==> src/rtl/mem_arbiter.sv <==
//------------------------------------------------------------------------------
// mem_arbiter
//
// Shares a single memory bus port between the IF stage (instruction fetch)
// and the MEM stage (load/store). MEM has priority. Each access gets a
// bounded wait: if bus_ready does not arrive within TIMEOUT_CYC cycles, the
// access is aborted and acknowledged with err=1.
//
// Parameters
//   TIMEOUT_CYC  maximum wait cycles in a busy state (1..255, default 255)
//
// Optional feature
//   MEMARB_ALIGN_CHECK_EN  when defined, misaligned requests are rejected
//                          without touching the bus (ack with err=1).
//
// Ports
//   clk, rst                 clock, synchronous active-high reset
//   if_req/if_addr           fetch request and byte address
//   if_inst/if_ack           fetched word and one-cycle completion pulse
//   mem_req/mem_we/mem_sel   data request, write flag, byte enables
//   mem_addr/mem_wdata       data byte address, store data
//   mem_rdata/mem_ack        load data and one-cycle completion pulse
//   err                      accompanies an ack: timeout or misalignment
//   stall_req                pipeline stall while any requester is unserved
//   bus_ce/bus_we/bus_sel    registered memory controls
//   bus_addr/bus_wdata       registered memory address / write data
//   bus_rdata/bus_ready      memory read data and completion strobe
//------------------------------------------------------------------------------
module mem_arbiter #(
    parameter int TIMEOUT_CYC = 255
) (
    input  logic        clk,
    input  logic        rst,
    input  logic        if_req,
    input  logic [31:0] if_addr,
    output logic [31:0] if_inst,
    output logic        if_ack,
    input  logic        mem_req,
    input  logic        mem_we,
    input  logic [3:0]  mem_sel,
    input  logic [31:0] mem_addr,
    input  logic [31:0] mem_wdata,
    output logic [31:0] mem_rdata,
    output logic        mem_ack,
    output logic        err,
    output logic        stall_req,
    output logic        bus_ce,
    output logic        bus_we,
    output logic [3:0]  bus_sel,
    output logic [31:0] bus_addr,
    output logic [31:0] bus_wdata,
    input  logic [31:0] bus_rdata,
    input  logic        bus_ready
);

    localparam logic [7:0] TIMEOUT_C = 8'(TIMEOUT_CYC);

    typedef enum logic [1:0] {
        ST_IDLE     = 2'd0,
        ST_IF_BUSY  = 2'd1,
        ST_MEM_BUSY = 2'd2
    } state_t;

    state_t      state_q, state_d;
    logic [7:0]  cnt_q, cnt_d;
    logic        if_ack_q, if_ack_d;
    logic        mem_ack_q, mem_ack_d;
    logic        err_q, err_d;
    logic        bus_ce_q, bus_ce_d;
    logic        bus_we_q, bus_we_d;
    logic [3:0]  bus_sel_q, bus_sel_d;
    logic [31:0] bus_addr_q, bus_addr_d;
    logic [31:0] bus_wdata_q, bus_wdata_d;
    logic [31:0] if_inst_q, if_inst_d;
    logic [31:0] mem_rdata_q, mem_rdata_d;

    logic        if_new_s;
    logic        mem_new_s;
    logic        if_mis_s;
    logic        mem_mis_s;

`ifdef MEMARB_ALIGN_CHECK_EN
    // Word accesses need addr[1:0]==0, halfword lanes need addr[0]==0.
    function automatic logic is_misaligned(input logic [1:0] addr_lo,
                                           input logic [3:0] sel);
        logic bad;
        bad = 1'b0;
        if (sel == 4'b1111) begin
            bad = (addr_lo != 2'b00);
        end else if ((sel == 4'b0011) || (sel == 4'b1100)) begin
            bad = addr_lo[0];
        end else begin
            bad = 1'b0;
        end
        return bad;
    endfunction

    assign if_mis_s  = is_misaligned(if_addr[1:0], 4'b1111);
    assign mem_mis_s = is_misaligned(mem_addr[1:0], mem_sel);
`else
    assign if_mis_s  = 1'b0;
    assign mem_mis_s = 1'b0;
`endif

    // The ack cycle doubles as the IDLE decision cycle; the request being
    // acknowledged right now is still high, so it must not be re-served.
    assign if_new_s  = if_req  & ~if_ack_q;
    assign mem_new_s = mem_req & ~mem_ack_q;

    assign stall_req = (if_req & ~if_ack_q) | (mem_req & ~mem_ack_q);

    assign if_ack    = if_ack_q;
    assign mem_ack   = mem_ack_q;
    assign err       = err_q;
    assign bus_ce    = bus_ce_q;
    assign bus_we    = bus_we_q;
    assign bus_sel   = bus_sel_q;
    assign bus_addr  = bus_addr_q;
    assign bus_wdata = bus_wdata_q;
    assign if_inst   = if_inst_q;
    assign mem_rdata = mem_rdata_q;

    // State and output registers with synchronous reset.
    always_ff @(posedge clk) begin
        if (rst) begin
            state_q     <= ST_IDLE;
            cnt_q       <= 8'd0;
            if_ack_q    <= 1'b0;
            mem_ack_q   <= 1'b0;
            err_q       <= 1'b0;
            bus_ce_q    <= 1'b0;
            bus_we_q    <= 1'b0;
            bus_sel_q   <= 4'd0;
            bus_addr_q  <= 32'd0;
            bus_wdata_q <= 32'd0;
            if_inst_q   <= 32'd0;
            mem_rdata_q <= 32'd0;
        end else begin
            state_q     <= state_d;
            cnt_q       <= cnt_d;
            if_ack_q    <= if_ack_d;
            mem_ack_q   <= mem_ack_d;
            err_q       <= err_d;
            bus_ce_q    <= bus_ce_d;
            bus_we_q    <= bus_we_d;
            bus_sel_q   <= bus_sel_d;
            bus_addr_q  <= bus_addr_d;
            bus_wdata_q <= bus_wdata_d;
            if_inst_q   <= if_inst_d;
            mem_rdata_q <= mem_rdata_d;
        end
    end

    // Next-state and next-output logic for the arbitration FSM.
    always_comb begin
        state_d     = state_q;
        cnt_d       = cnt_q;
        if_ack_d    = 1'b0;
        mem_ack_d   = 1'b0;
        err_d       = 1'b0;
        bus_ce_d    = bus_ce_q;
        bus_we_d    = bus_we_q;
        bus_sel_d   = bus_sel_q;
        bus_addr_d  = bus_addr_q;
        bus_wdata_d = bus_wdata_q;
        if_inst_d   = if_inst_q;
        mem_rdata_d = mem_rdata_q;

        case (state_q)
            ST_IDLE: begin
                if (mem_new_s) begin
                    if (mem_mis_s) begin
                        // Rejected without a bus cycle.
                        mem_ack_d   = 1'b1;
                        err_d       = 1'b1;
                        mem_rdata_d = 32'd0;
                    end else begin
                        bus_ce_d    = 1'b1;
                        bus_we_d    = mem_we;
                        bus_sel_d   = mem_sel;
                        bus_addr_d  = mem_addr;
                        bus_wdata_d = mem_wdata;
                        cnt_d       = 8'd0;
                        state_d     = ST_MEM_BUSY;
                    end
                end else if (if_new_s) begin
                    if (if_mis_s) begin
                        if_ack_d  = 1'b1;
                        err_d     = 1'b1;
                        if_inst_d = 32'd0;
                    end else begin
                        bus_ce_d    = 1'b1;
                        bus_we_d    = 1'b0;
                        bus_sel_d   = 4'b1111;
                        bus_addr_d  = if_addr;
                        bus_wdata_d = 32'd0;
                        cnt_d       = 8'd0;
                        state_d     = ST_IF_BUSY;
                    end
                end else begin
                    state_d = ST_IDLE;
                end
            end

            ST_IF_BUSY, ST_MEM_BUSY: begin
                if (bus_ready) begin
                    bus_ce_d = 1'b0;
                    state_d  = ST_IDLE;
                    if (state_q == ST_IF_BUSY) begin
                        if_ack_d  = 1'b1;
                        if_inst_d = bus_rdata;
                    end else begin
                        mem_ack_d   = 1'b1;
                        // Stores return zero data.
                        mem_rdata_d = bus_we_q ? 32'd0 : bus_rdata;
                    end
                end else if (cnt_q == TIMEOUT_C) begin
                    // Abort: ack with err and zero data.
                    bus_ce_d = 1'b0;
                    err_d    = 1'b1;
                    state_d  = ST_IDLE;
                    if (state_q == ST_IF_BUSY) begin
                        if_ack_d  = 1'b1;
                        if_inst_d = 32'd0;
                    end else begin
                        mem_ack_d   = 1'b1;
                        mem_rdata_d = 32'd0;
                    end
                end else begin
                    cnt_d = cnt_q + 8'd1;
                end
            end

            default: begin
                bus_ce_d = 1'b0;
                state_d  = ST_IDLE;
            end
        endcase
    end

endmodule
==> config.mk <==
export PLATFORM = asap7
export DESIGN_NAME = mem_arbiter
export DESIGN_NICKNAME = d
export VERILOG_FILES = /design/src/rtl/mem_arbiter.sv
export SDC_FILE = /design/constraint.sdc
export NUM_CORES = 1
export LEC_CHECK = 0
export BUFFER_PORTS_ARGS = -buffer_cell BUFx2_ASAP7_75t_R
export CAP_MARGIN = 10
export CELL_PAD_IN_SITES_DETAIL_PLACEMENT = 0
export CELL_PAD_IN_SITES_GLOBAL_PLACEMENT = 2
export CORE_MARGIN = 1.2
export CORE_UTILIZATION = 31
export CORNER = BC
export CTS_BUF_LIST = BUFx8_ASAP7_75t_R
export DETAILED_ROUTE_END_ITERATION = 16
export PLACE_DENSITY = 0.89
export SYNTH_ARGS = -nofsm -noshare
export SYNTH_HDL_FRONTEND = slang
export SYNTH_SLANG_ARGS = --single-unit
==> constraint.sdc <==
# times in ps, capacitances in fF
create_clock -name clk -period 280 [get_ports clk]
set_input_delay 42 -clock clk [delete_from_list [all_inputs] [get_ports clk]]
set_output_delay 42 -clock clk [all_outputs]
set_load 3 [all_outputs]
==> metrics, run 1 <==
clk slew on worst S/H paths between 10 and 15 ps; first-pass detailed-route iteration total 4; H-tree depth 4; CTS Hold Bufs 0; WHS Path Cells 2; largest net degree at the start of global routing approximately 110; max-slew violation count 0; Syn Inst Count 760; synthesized area per cell roughly 0.13 um2; Mapped Nets about 900; Die W 19.9 um; synth cell count leaders INVx1 (159), DFFHQNx1 (147), AND3x1 (70), AO21x1 (67), BUFx2 (61); synth-to-layout area growth 25.6%; cts bufs inserted 17; max frequency 4300 MHz; share of the synthesized area in the top cell type 0.450; cell with the most instances after synthesis INVx1; Peak supply drop between 3 and 4 mV; overall power approximately 0.0019 W; diode count 0; CTS tree built; Resize count post-CTS 0; Hold Vio Cnt, Final 0; Worst-Skew Late Latency 48 ps; #FFs+latches synth 147; first-pass GRT wire length 3760 um; CP Capture Type flip-flop; vias in the first global route between 7k and 8k; final WL 2510 um; Residual DRC 0; Worst EP required ~320 ps; pwr/cell area 16100 mW/mm2; Final #Nets 1140; via count between 7k and 8k; core area approximately 300 um2; CTS Buffer Depth 2; setup TNS 0 ps; Remaining Overflow, GRT 0; IO buf count 275; Worst Hold Class in -> reg; Cell variety after synth 29; vias per cell 6.65; synth top area cells DFFHQNx1 (45%), INVx1 (7.3%), AND3x1 (6.4%), AO21x1 (6.1%), AO22x1 (4.7%); Worst Tran Pin Value 132 ps; # setup viols final 0; Slew HR 0.587; YS warnings 1; R2R cell count 4; All-Layer GR Usage 0.0755; die height around 20 um; Mapped Area 95.3 um2; setup bufs post-CTS 0; worst-path maximum fanout 31; DR iter-0 viols 111; Root Driver BUFx8; Clock Skew about 3.5 ps; num rows 64; leak pwr 71.6 nW; DIE AREA 397 um2; Post-synth ARST share 0; Seq/Total Area, Yosys 0.450; Fillers 1608; HPWL after DPL 1780 um; Starting Density 0.316; RSZ-0062 raised after global routing no; period utilization 0.830; share of layout cells above drive strength 1 0.462; remaining antenna violation count 0; Sink Count 147; WP data arrival 272 ps; DR WL/cell 2.20 um; GP Congestion ~0.54; ys flop type DFFHQNx1; run status complete, no violations; max-cap viol count 0; # IOs between 200 and 300; crit path launch type flip-flop; area leader, netlist DFFHQNx1; fin crit period approximately 230 ps; Setup CP Type reg -> reg
## layout by cell type, fill, tap and decap left out, types with 34 or more instances in the layout
cell type	n
AND2x2	39
AND3x1	70
AO21x1	67
AO22x1	34
AOI21x1	37
BUFx2	275
DFFHQNx1	147
INVx1	159
OA211x2	35
OA21x2	38
## power by group
part	switching, W	leakage [nW]	total, W	internal, W
clock	0.000327	3.64	0.000658	0.000331
sequential	0.0000172	24.0	0.000876	0.000859
combinational	0.000207	44.0	0.000393	0.000186
## per-layer routing
| metal | wire (um) | share of wire | global-route usage |
|---|---|---|---|
| M3 | 1060 | 0.42 | 0.132 |
| M2 | 971 | 0.39 | 0.164 |
| M5 | 204 | 0.081 | 0.0371 |
| M7 | 0 | 0 | 0 |
| M4 | 277 | 0.11 | 0.0403 |
| M6 | 0 | 0 | 0 |
## registers in the layout, indices dropped and copies added (netlist names), 2 cells and up
register and cells:
state_q 2, cnt_q 8, bus_addr 32, if_inst 32, bus_wdata 32, mem_rdata 32
bus_sel 4
## metrics by stage
step / hold slack (ps) / worst slack, ps / utilization / instances / area (um2)
2_1_floorplan: 45.7 / 76.4 / - / 760 / 95.3
3_3_place_gp: 43.5 / 44.3 / 0.382 / 1110 / 115
3_5_place_dp: 44.2 / 53.1 / 0.383 / 1111 / 115
4_1_cts: 8.67 / 50.1 / 0.397 / 1142 / 120
5_1_grt: 8.17 / 41.8 / 0.397 / 1142 / 120
6_report: 10.9 / 47.5 / 0.397 / 1142 / 120
## cells by family (layout without fill, tap and decap cells)
group,count (synthesis),after routing,synth area share
DFF,147,147,0.450
and+or+nand+nor,132,132,0.124
buffers and inverters,227,481,0.129
xor gates and xnor gates,1,1,0.00168
AOI/OAI and AO/OA,253,253,0.295
## layout make-up
| class | count | area [um2] | share of cell area |
|---|---|---|---|
| Clock buffer | 19 | 3.32 | 0.0278 |
| Clock inverter | 12 | 1.02 | 0.00853 |
| Inverter | 159 | 6.97 | 0.0582 |
| Multi-Input combinational cell | 386 | 40.2 | 0.336 |
| Sequential cell | 147 | 42.9 | 0.358 |
| Tap cell | 128 | 3.73 | 0.0312 |
| Timing Repair Buffer | 291 | 21.6 | 0.181 |
## worst max-delay path: stages, from the launching register on
cell and delay (ps):
DFFHQNx1 53, OR5x1 45, OAI21x1 24, AND4x2 53, AO32x2 28
## worst paths after layout
path / startpoint / end / slack [ps]
worst max-delay path: cnt_q[0]$_SDFFE_PP0P_ / mem_rdata[1]$_SDFFE_PP0P_ / 47
worst min-delay path: bus_rdata[29] / mem_rdata[29]$_SDFFE_PP0P_ / 11
worst max register to register: cnt_q[0]$_SDFFE_PP0P_ / mem_rdata[1]$_SDFFE_PP0P_ / 47
worst min register to register: mem_rdata[31]$_SDFFE_PP0P_ / mem_rdata[31]$_SDFFE_PP0P_ / 44
No activity file was read; power rests on OpenSTA's default activity.
==> run 2: changes to the inputs <==
- clock period: 280 -> 220 ps (I/O delays scaled with it)
==> run 2 against run 1 <==
Net effect:
- sequential share of layout area down 0.93 points
- worst setup slack lost 38 ps
- routed wire length shrank 0.48%
- non-clock buffer count increased by 26
- die area unchanged
- total power increased by 29%
- critical path type is now reg -> out
- largest power group unchanged
==> metrics, run 2 (synthesis gave the netlist of run 1 again) <==
Clock Skew around 4.0 ps; WHS Path Cells 2; # IOs 276; Register Area 42.9 um2; vias per cell 6.56; Worst EP required 187 ps; final WL 2500 um; # setup viols final 0; first-pass GRT wire length 3710 um; cts bufs inserted 17; worst-path maximum fanout 18; DIE AREA a little under 400 um2; area of the multi-input gates 40.2 um2; Fillers between 1.5k and 2k; die height 19.9 um; share of layout cells above drive strength 1 0.477; clk slew on worst S/H paths 14 ps; core area around 300 um2; DR WL/cell 2.14 um; fin crit period 211 ps; pwr/cell area ~20000 mW/mm2; Slew HR 0.506; All-Layer GR Usage 0.0742; HPWL after DPL between 1500 and 2000 um; CTS tree built; Peak supply drop 5.15 mV; Die W 19.9 um; via count around 7.7k; remaining antenna violation count 0; largest net degree at the start of global routing 65; max frequency 4740 MHz; run status complete, no violations; Final #Nets 1166; setup TNS 0 ps; IO buf count 275; Sink Count 147; WP data arrival ~180 ps; leak pwr 73.8 nW; Hold Path Sink mem_rdata[14]$_SDFFE_PP0P_; FF-to-FF setup slack 11 ps; Hold Vio Cnt, Final 0; max-slew violation count 0; H-tree depth 4; commonest non-fill, non-tap cell in the layout BUFx2; Worst Hold Class in -> reg; Hold Startpoint bus_rdata[14]; CTS Buffer Depth 2; GP Congestion 0.540; Starting Density 0.316; Worst-Skew Late Latency a little under 50 ps; FF-to-FF End mem_rdata[18]$_SDFFE_PP0P_; CP Capture Type output pin; R2R Path Start cnt_q[2]$_SDFFE_PP0P_; max-cap viol count 0; Worst Tran Pin Value roughly 160 ps; hold slack final 3.38 ps; RSZ-0062 raised after global routing no; Residual DRC 0; commonest non-fill, non-tap cells in the layout BUFx2 (289), INVx1 (158), DFFHQNx1 (147); period utilization 0.959; num rows 64; crit path launch type flip-flop; diode count 0; first-pass detailed-route iteration total 4; R2R cell count 5; Remaining Overflow, GRT 0; Root Driver BUFx8; synth-to-layout area growth 28.9%; vias in the first global route 7097; Setup CP Type reg -> out; DR iter-0 viols between 200 and 250
-- run 2: power by group --
group	internal [W]	switching [W]
Combinational	0.000246	0.000268
Clock	0.000400	0.000461
Sequential	0.00109	0.0000208
-- run 2: critical path, cell delays in order, from the launching register on --
cell	delay (ps)
DFFHQNx1	44
AO22x2	30
BUFx3	25
BUFx2	24
-- run 2: layout make-up --
class,count,share of cell area
clock buffers,17,0.0242
inverters,159,0.0567
repair buffers,317,0.194
well taps,128,0.0304
flip-flops and latches,147,0.349
clock inverters,15,0.0191
multi-input cells,386,0.327
-- run 2: worst max-delay path by stage --
stage	endpoint	slack (ps)	start
floorplan	mem_rdata[0]$_SDFFE_PP0P_	16	cnt_q[1]$_SDFFE_PP0P_
global placement	bus_wdata[2]$_SDFFE_PP0P_	16	mem_req
detailed placement	bus_wdata[2]$_SDFFE_PP0P_	14	mem_req
CTS	stall_req	6	mem_ack$_SDFF_PP0_
global route	stall_req	0.5	if_ack$_SDFF_PP0_
finish	stall_req	9	if_ack$_SDFF_PP0_
-- run 2: through the flow --
stage / instances / area (um2) / utilization / total power [W] / setup WS (ps)
3_3_place_gp: 1121 / 116 / 0.386 / 0.00166 / 16.4
6_report: 1169 / 123 / 0.408 / 0.00249 / 9.12
4_1_cts: 1156 / 122 / 0.404 / 0.00250 / 5.81
2_1_floorplan: 760 / 95.3 / - / 0.00151 / 16.4
5_1_grt: 1169 / 123 / 0.408 / 0.00256 / 0.496
3_5_place_dp: 1121 / 116 / 0.386 / 0.00166 / 14.3
-- run 2: repair_timing --
action / 4_1_cts / 5_1_grt
setup buffers: 0 / 2
hold buffers: 3 / 11
setup endpoints to repair: 1 / 1
endpoints found under the hold margin: 3 / 11
resized for setup: 1 / 0
gates cloned: 0 / 0
-- run 2: routing by layer --
metal,track usage,up-vias,routed length (um)
M3,0.136,464,1080
M2,0.154,3923,918
M1,-,3093,-
M4,0.0427,186,298
M7,0,-,0
M5,0.0345,6,202
M6,0,2,0
==> run 3: changes to the inputs <==
- PLACE_DENSITY: 0.89 -> default
- PLACE_DENSITY_LB_ADDON: default -> 0.1
==> run 3 against run 2 <==
Net effect:
- critical path depth is the same
- die area stayed put
- combinational power grew 0.8%
- utilization shrank 0.42 points
- global-route usage rose by 0.50 points
==> metrics, run 3 (synthesis gave the netlist of run 1 again) <==
Cell Chain, Critical Path AO22x2 > BUFx4f > BUFx2; max frequency a little under 5000 MHz; Flop pwr share 0.459; IO buf count roughly 280; Worst path top cell family by delay buffers and inverters; RSZ-0062 raised after global routing no; Worst EP required approximately 190 ps; NetSw 0.000705 W; Placed Area roughly 120 um2; diode count 0; Final #Nets ~1.2k; pwr/cell area 20000 mW/mm2; die height approximately 20 um; Sink Count 147; first-pass GRT wire length roughly 3900 um; Worst Hold Class in -> reg; final WL 2670 um; clock network fraction of total power 0.327; Clock Skew 3.05 ps; Residual DRC 0; Root Driver BUFx8; synth-to-layout area growth 27.6%; Slowest-stage cell, CP DFFHQNx1; run status complete, no violations; Die W between 15 and 20 um; Starting Density 0.316; Worst Tran Pin Value 125 ps; commonest non-fill, non-tap cells in the layout BUFx2 (285), INVx1 (159), DFFHQNx1 (147); max-cap viol count 0; vias in the first global route 7119; crit path launch type flip-flop; Critical Path Max Stage Delay 43 ps; Worst-Skew Late Latency approximately 48 ps; fin crit period 207 ps; period utilization 0.943; switching part of the total power 0.291; HPWL after DPL 1850 um; setup bufs post-CTS 0; CP Capture Type output pin; Remaining Overflow, GRT 0; vias per cell around 6.6; largest net degree at the start of global routing 84; All-Layer GR Usage 0.0792; remaining antenna violation count 0; commonest non-fill, non-tap cell in the layout BUFx2; DIE AREA about 400 um2; CTS Buffer Depth 2; H-tree depth 4; P_int 0.00172 W; GP Congestion 0.548; Hold Vio Cnt, Final 0; share of layout cells above drive strength 1 0.473; num rows 64; combinational group share of total power 0.214; Slew HR 0.609; CTS tree built; # IOs 276; cts bufs inserted 17; leak pwr 73.5 nW; max-slew violation count 0; setup TNS 0 ps; core area 301 um2; CP Buf/Inv Count 2; Peak supply drop about 5.7 mV; clk slew on worst S/H paths 15 ps; worst-path maximum fanout 26; via count slightly below 8k; first-pass detailed-route iteration total 4; WP data arrival between 150 and 200 ps; DR WL/cell 2.29 um; # setup viols final 0; Setup CP Type reg -> out; post-route cell area 122 um2; DR iter-0 viols 182
## run 3: cell count changes in the layout (fill, tap and decap cells not counted)
cell,change
BUFx6f,+7
CKINVDCx5p33,-2
CKINVDCx6p67,-2
BUFx4f,+1
BUFx3,-10
INVx8,-1
BUFx2,-4
INVx2,+3
INVx1,+1
INVx4,+2
INVx6,-2
INVx5,+1
## run 3: routing by layer
layer | vias up | wire [um] | share of wire | track usage
M7 | - | 0 | 0 | 0
M6 | 0 | 0 | 0 | 0
M5 | 0 | 195 | 0.073 | 0.0354
M4 | 160 | 294 | 0.11 | 0.0437
M3 | 441 | 1080 | 0.41 | 0.135
M2 | 4030 | 1090 | 0.41 | 0.178
M1 | 3081 | - | - | -
## run 3: through the flow
step	std cells	total power (W)	util	worst slack [ps]	hold slack [ps]
6_report	1163	0.00243	0.404	12.6	1.98
3_3_place_gp	1121	0.00167	0.387	22.3	43.1
3_5_place_dp	1121	0.00166	0.387	21.2	43.8
2_1_floorplan	760	0.00151	-	16.4	39.0
5_1_grt	1163	0.00250	0.404	4.52	0.0335
4_1_cts	1154	0.00245	0.401	0.880	0.0650
## run 3: final timing paths
kind | from | end | slack, ps | cells after the start
worst max register to register | cnt_q[2]$_SDFFE_PP0P_ | if_inst[9]$_SDFFE_PP0P_ | 20 | 5
worst min register to register | mem_rdata[31]$_SDFFE_PP0P_ | mem_rdata[31]$_SDFFE_PP0P_ | 44 | 2
worst max-delay path | if_ack$_SDFF_PP0_ | stall_req | 13 | 3
worst min-delay path | bus_rdata[24] | mem_rdata[24]$_SDFFE_PP0P_ | 2 | 2
## run 3: area by class of cell
class	count	area, um2
Clock buffer	17	2.97
Multi-Input combinational cell	386	40.2
Fill cell	1622	180
Tap cell	128	3.73
Sequential cell	147	42.9
Clock inverter	15	1.12
Inverter	159	6.97
Timing Repair Buffer	311	23.8
## run 3: power groups by stage
stage / Sequential (W) / Clock (W) / Combinational, W
global placement: 0.00115 / 0 / 0.000520
finish: 0.00111 / 0.000795 / 0.000518
CTS: 0.00112 / 0.000815 / 0.000520
floorplan: 0.00114 / 0 / 0.000363
detailed placement: 0.00115 / 0 / 0.000518
global route: 0.00112 / 0.000842 / 0.000546
## run 3: timing repair
item | in CTS | in global routing
hold buffers | 1 | 9
resized for setup | 0 | 2
endpoints found under the setup margin | 0 | 1
hold endpoints to repair | 1 | 9
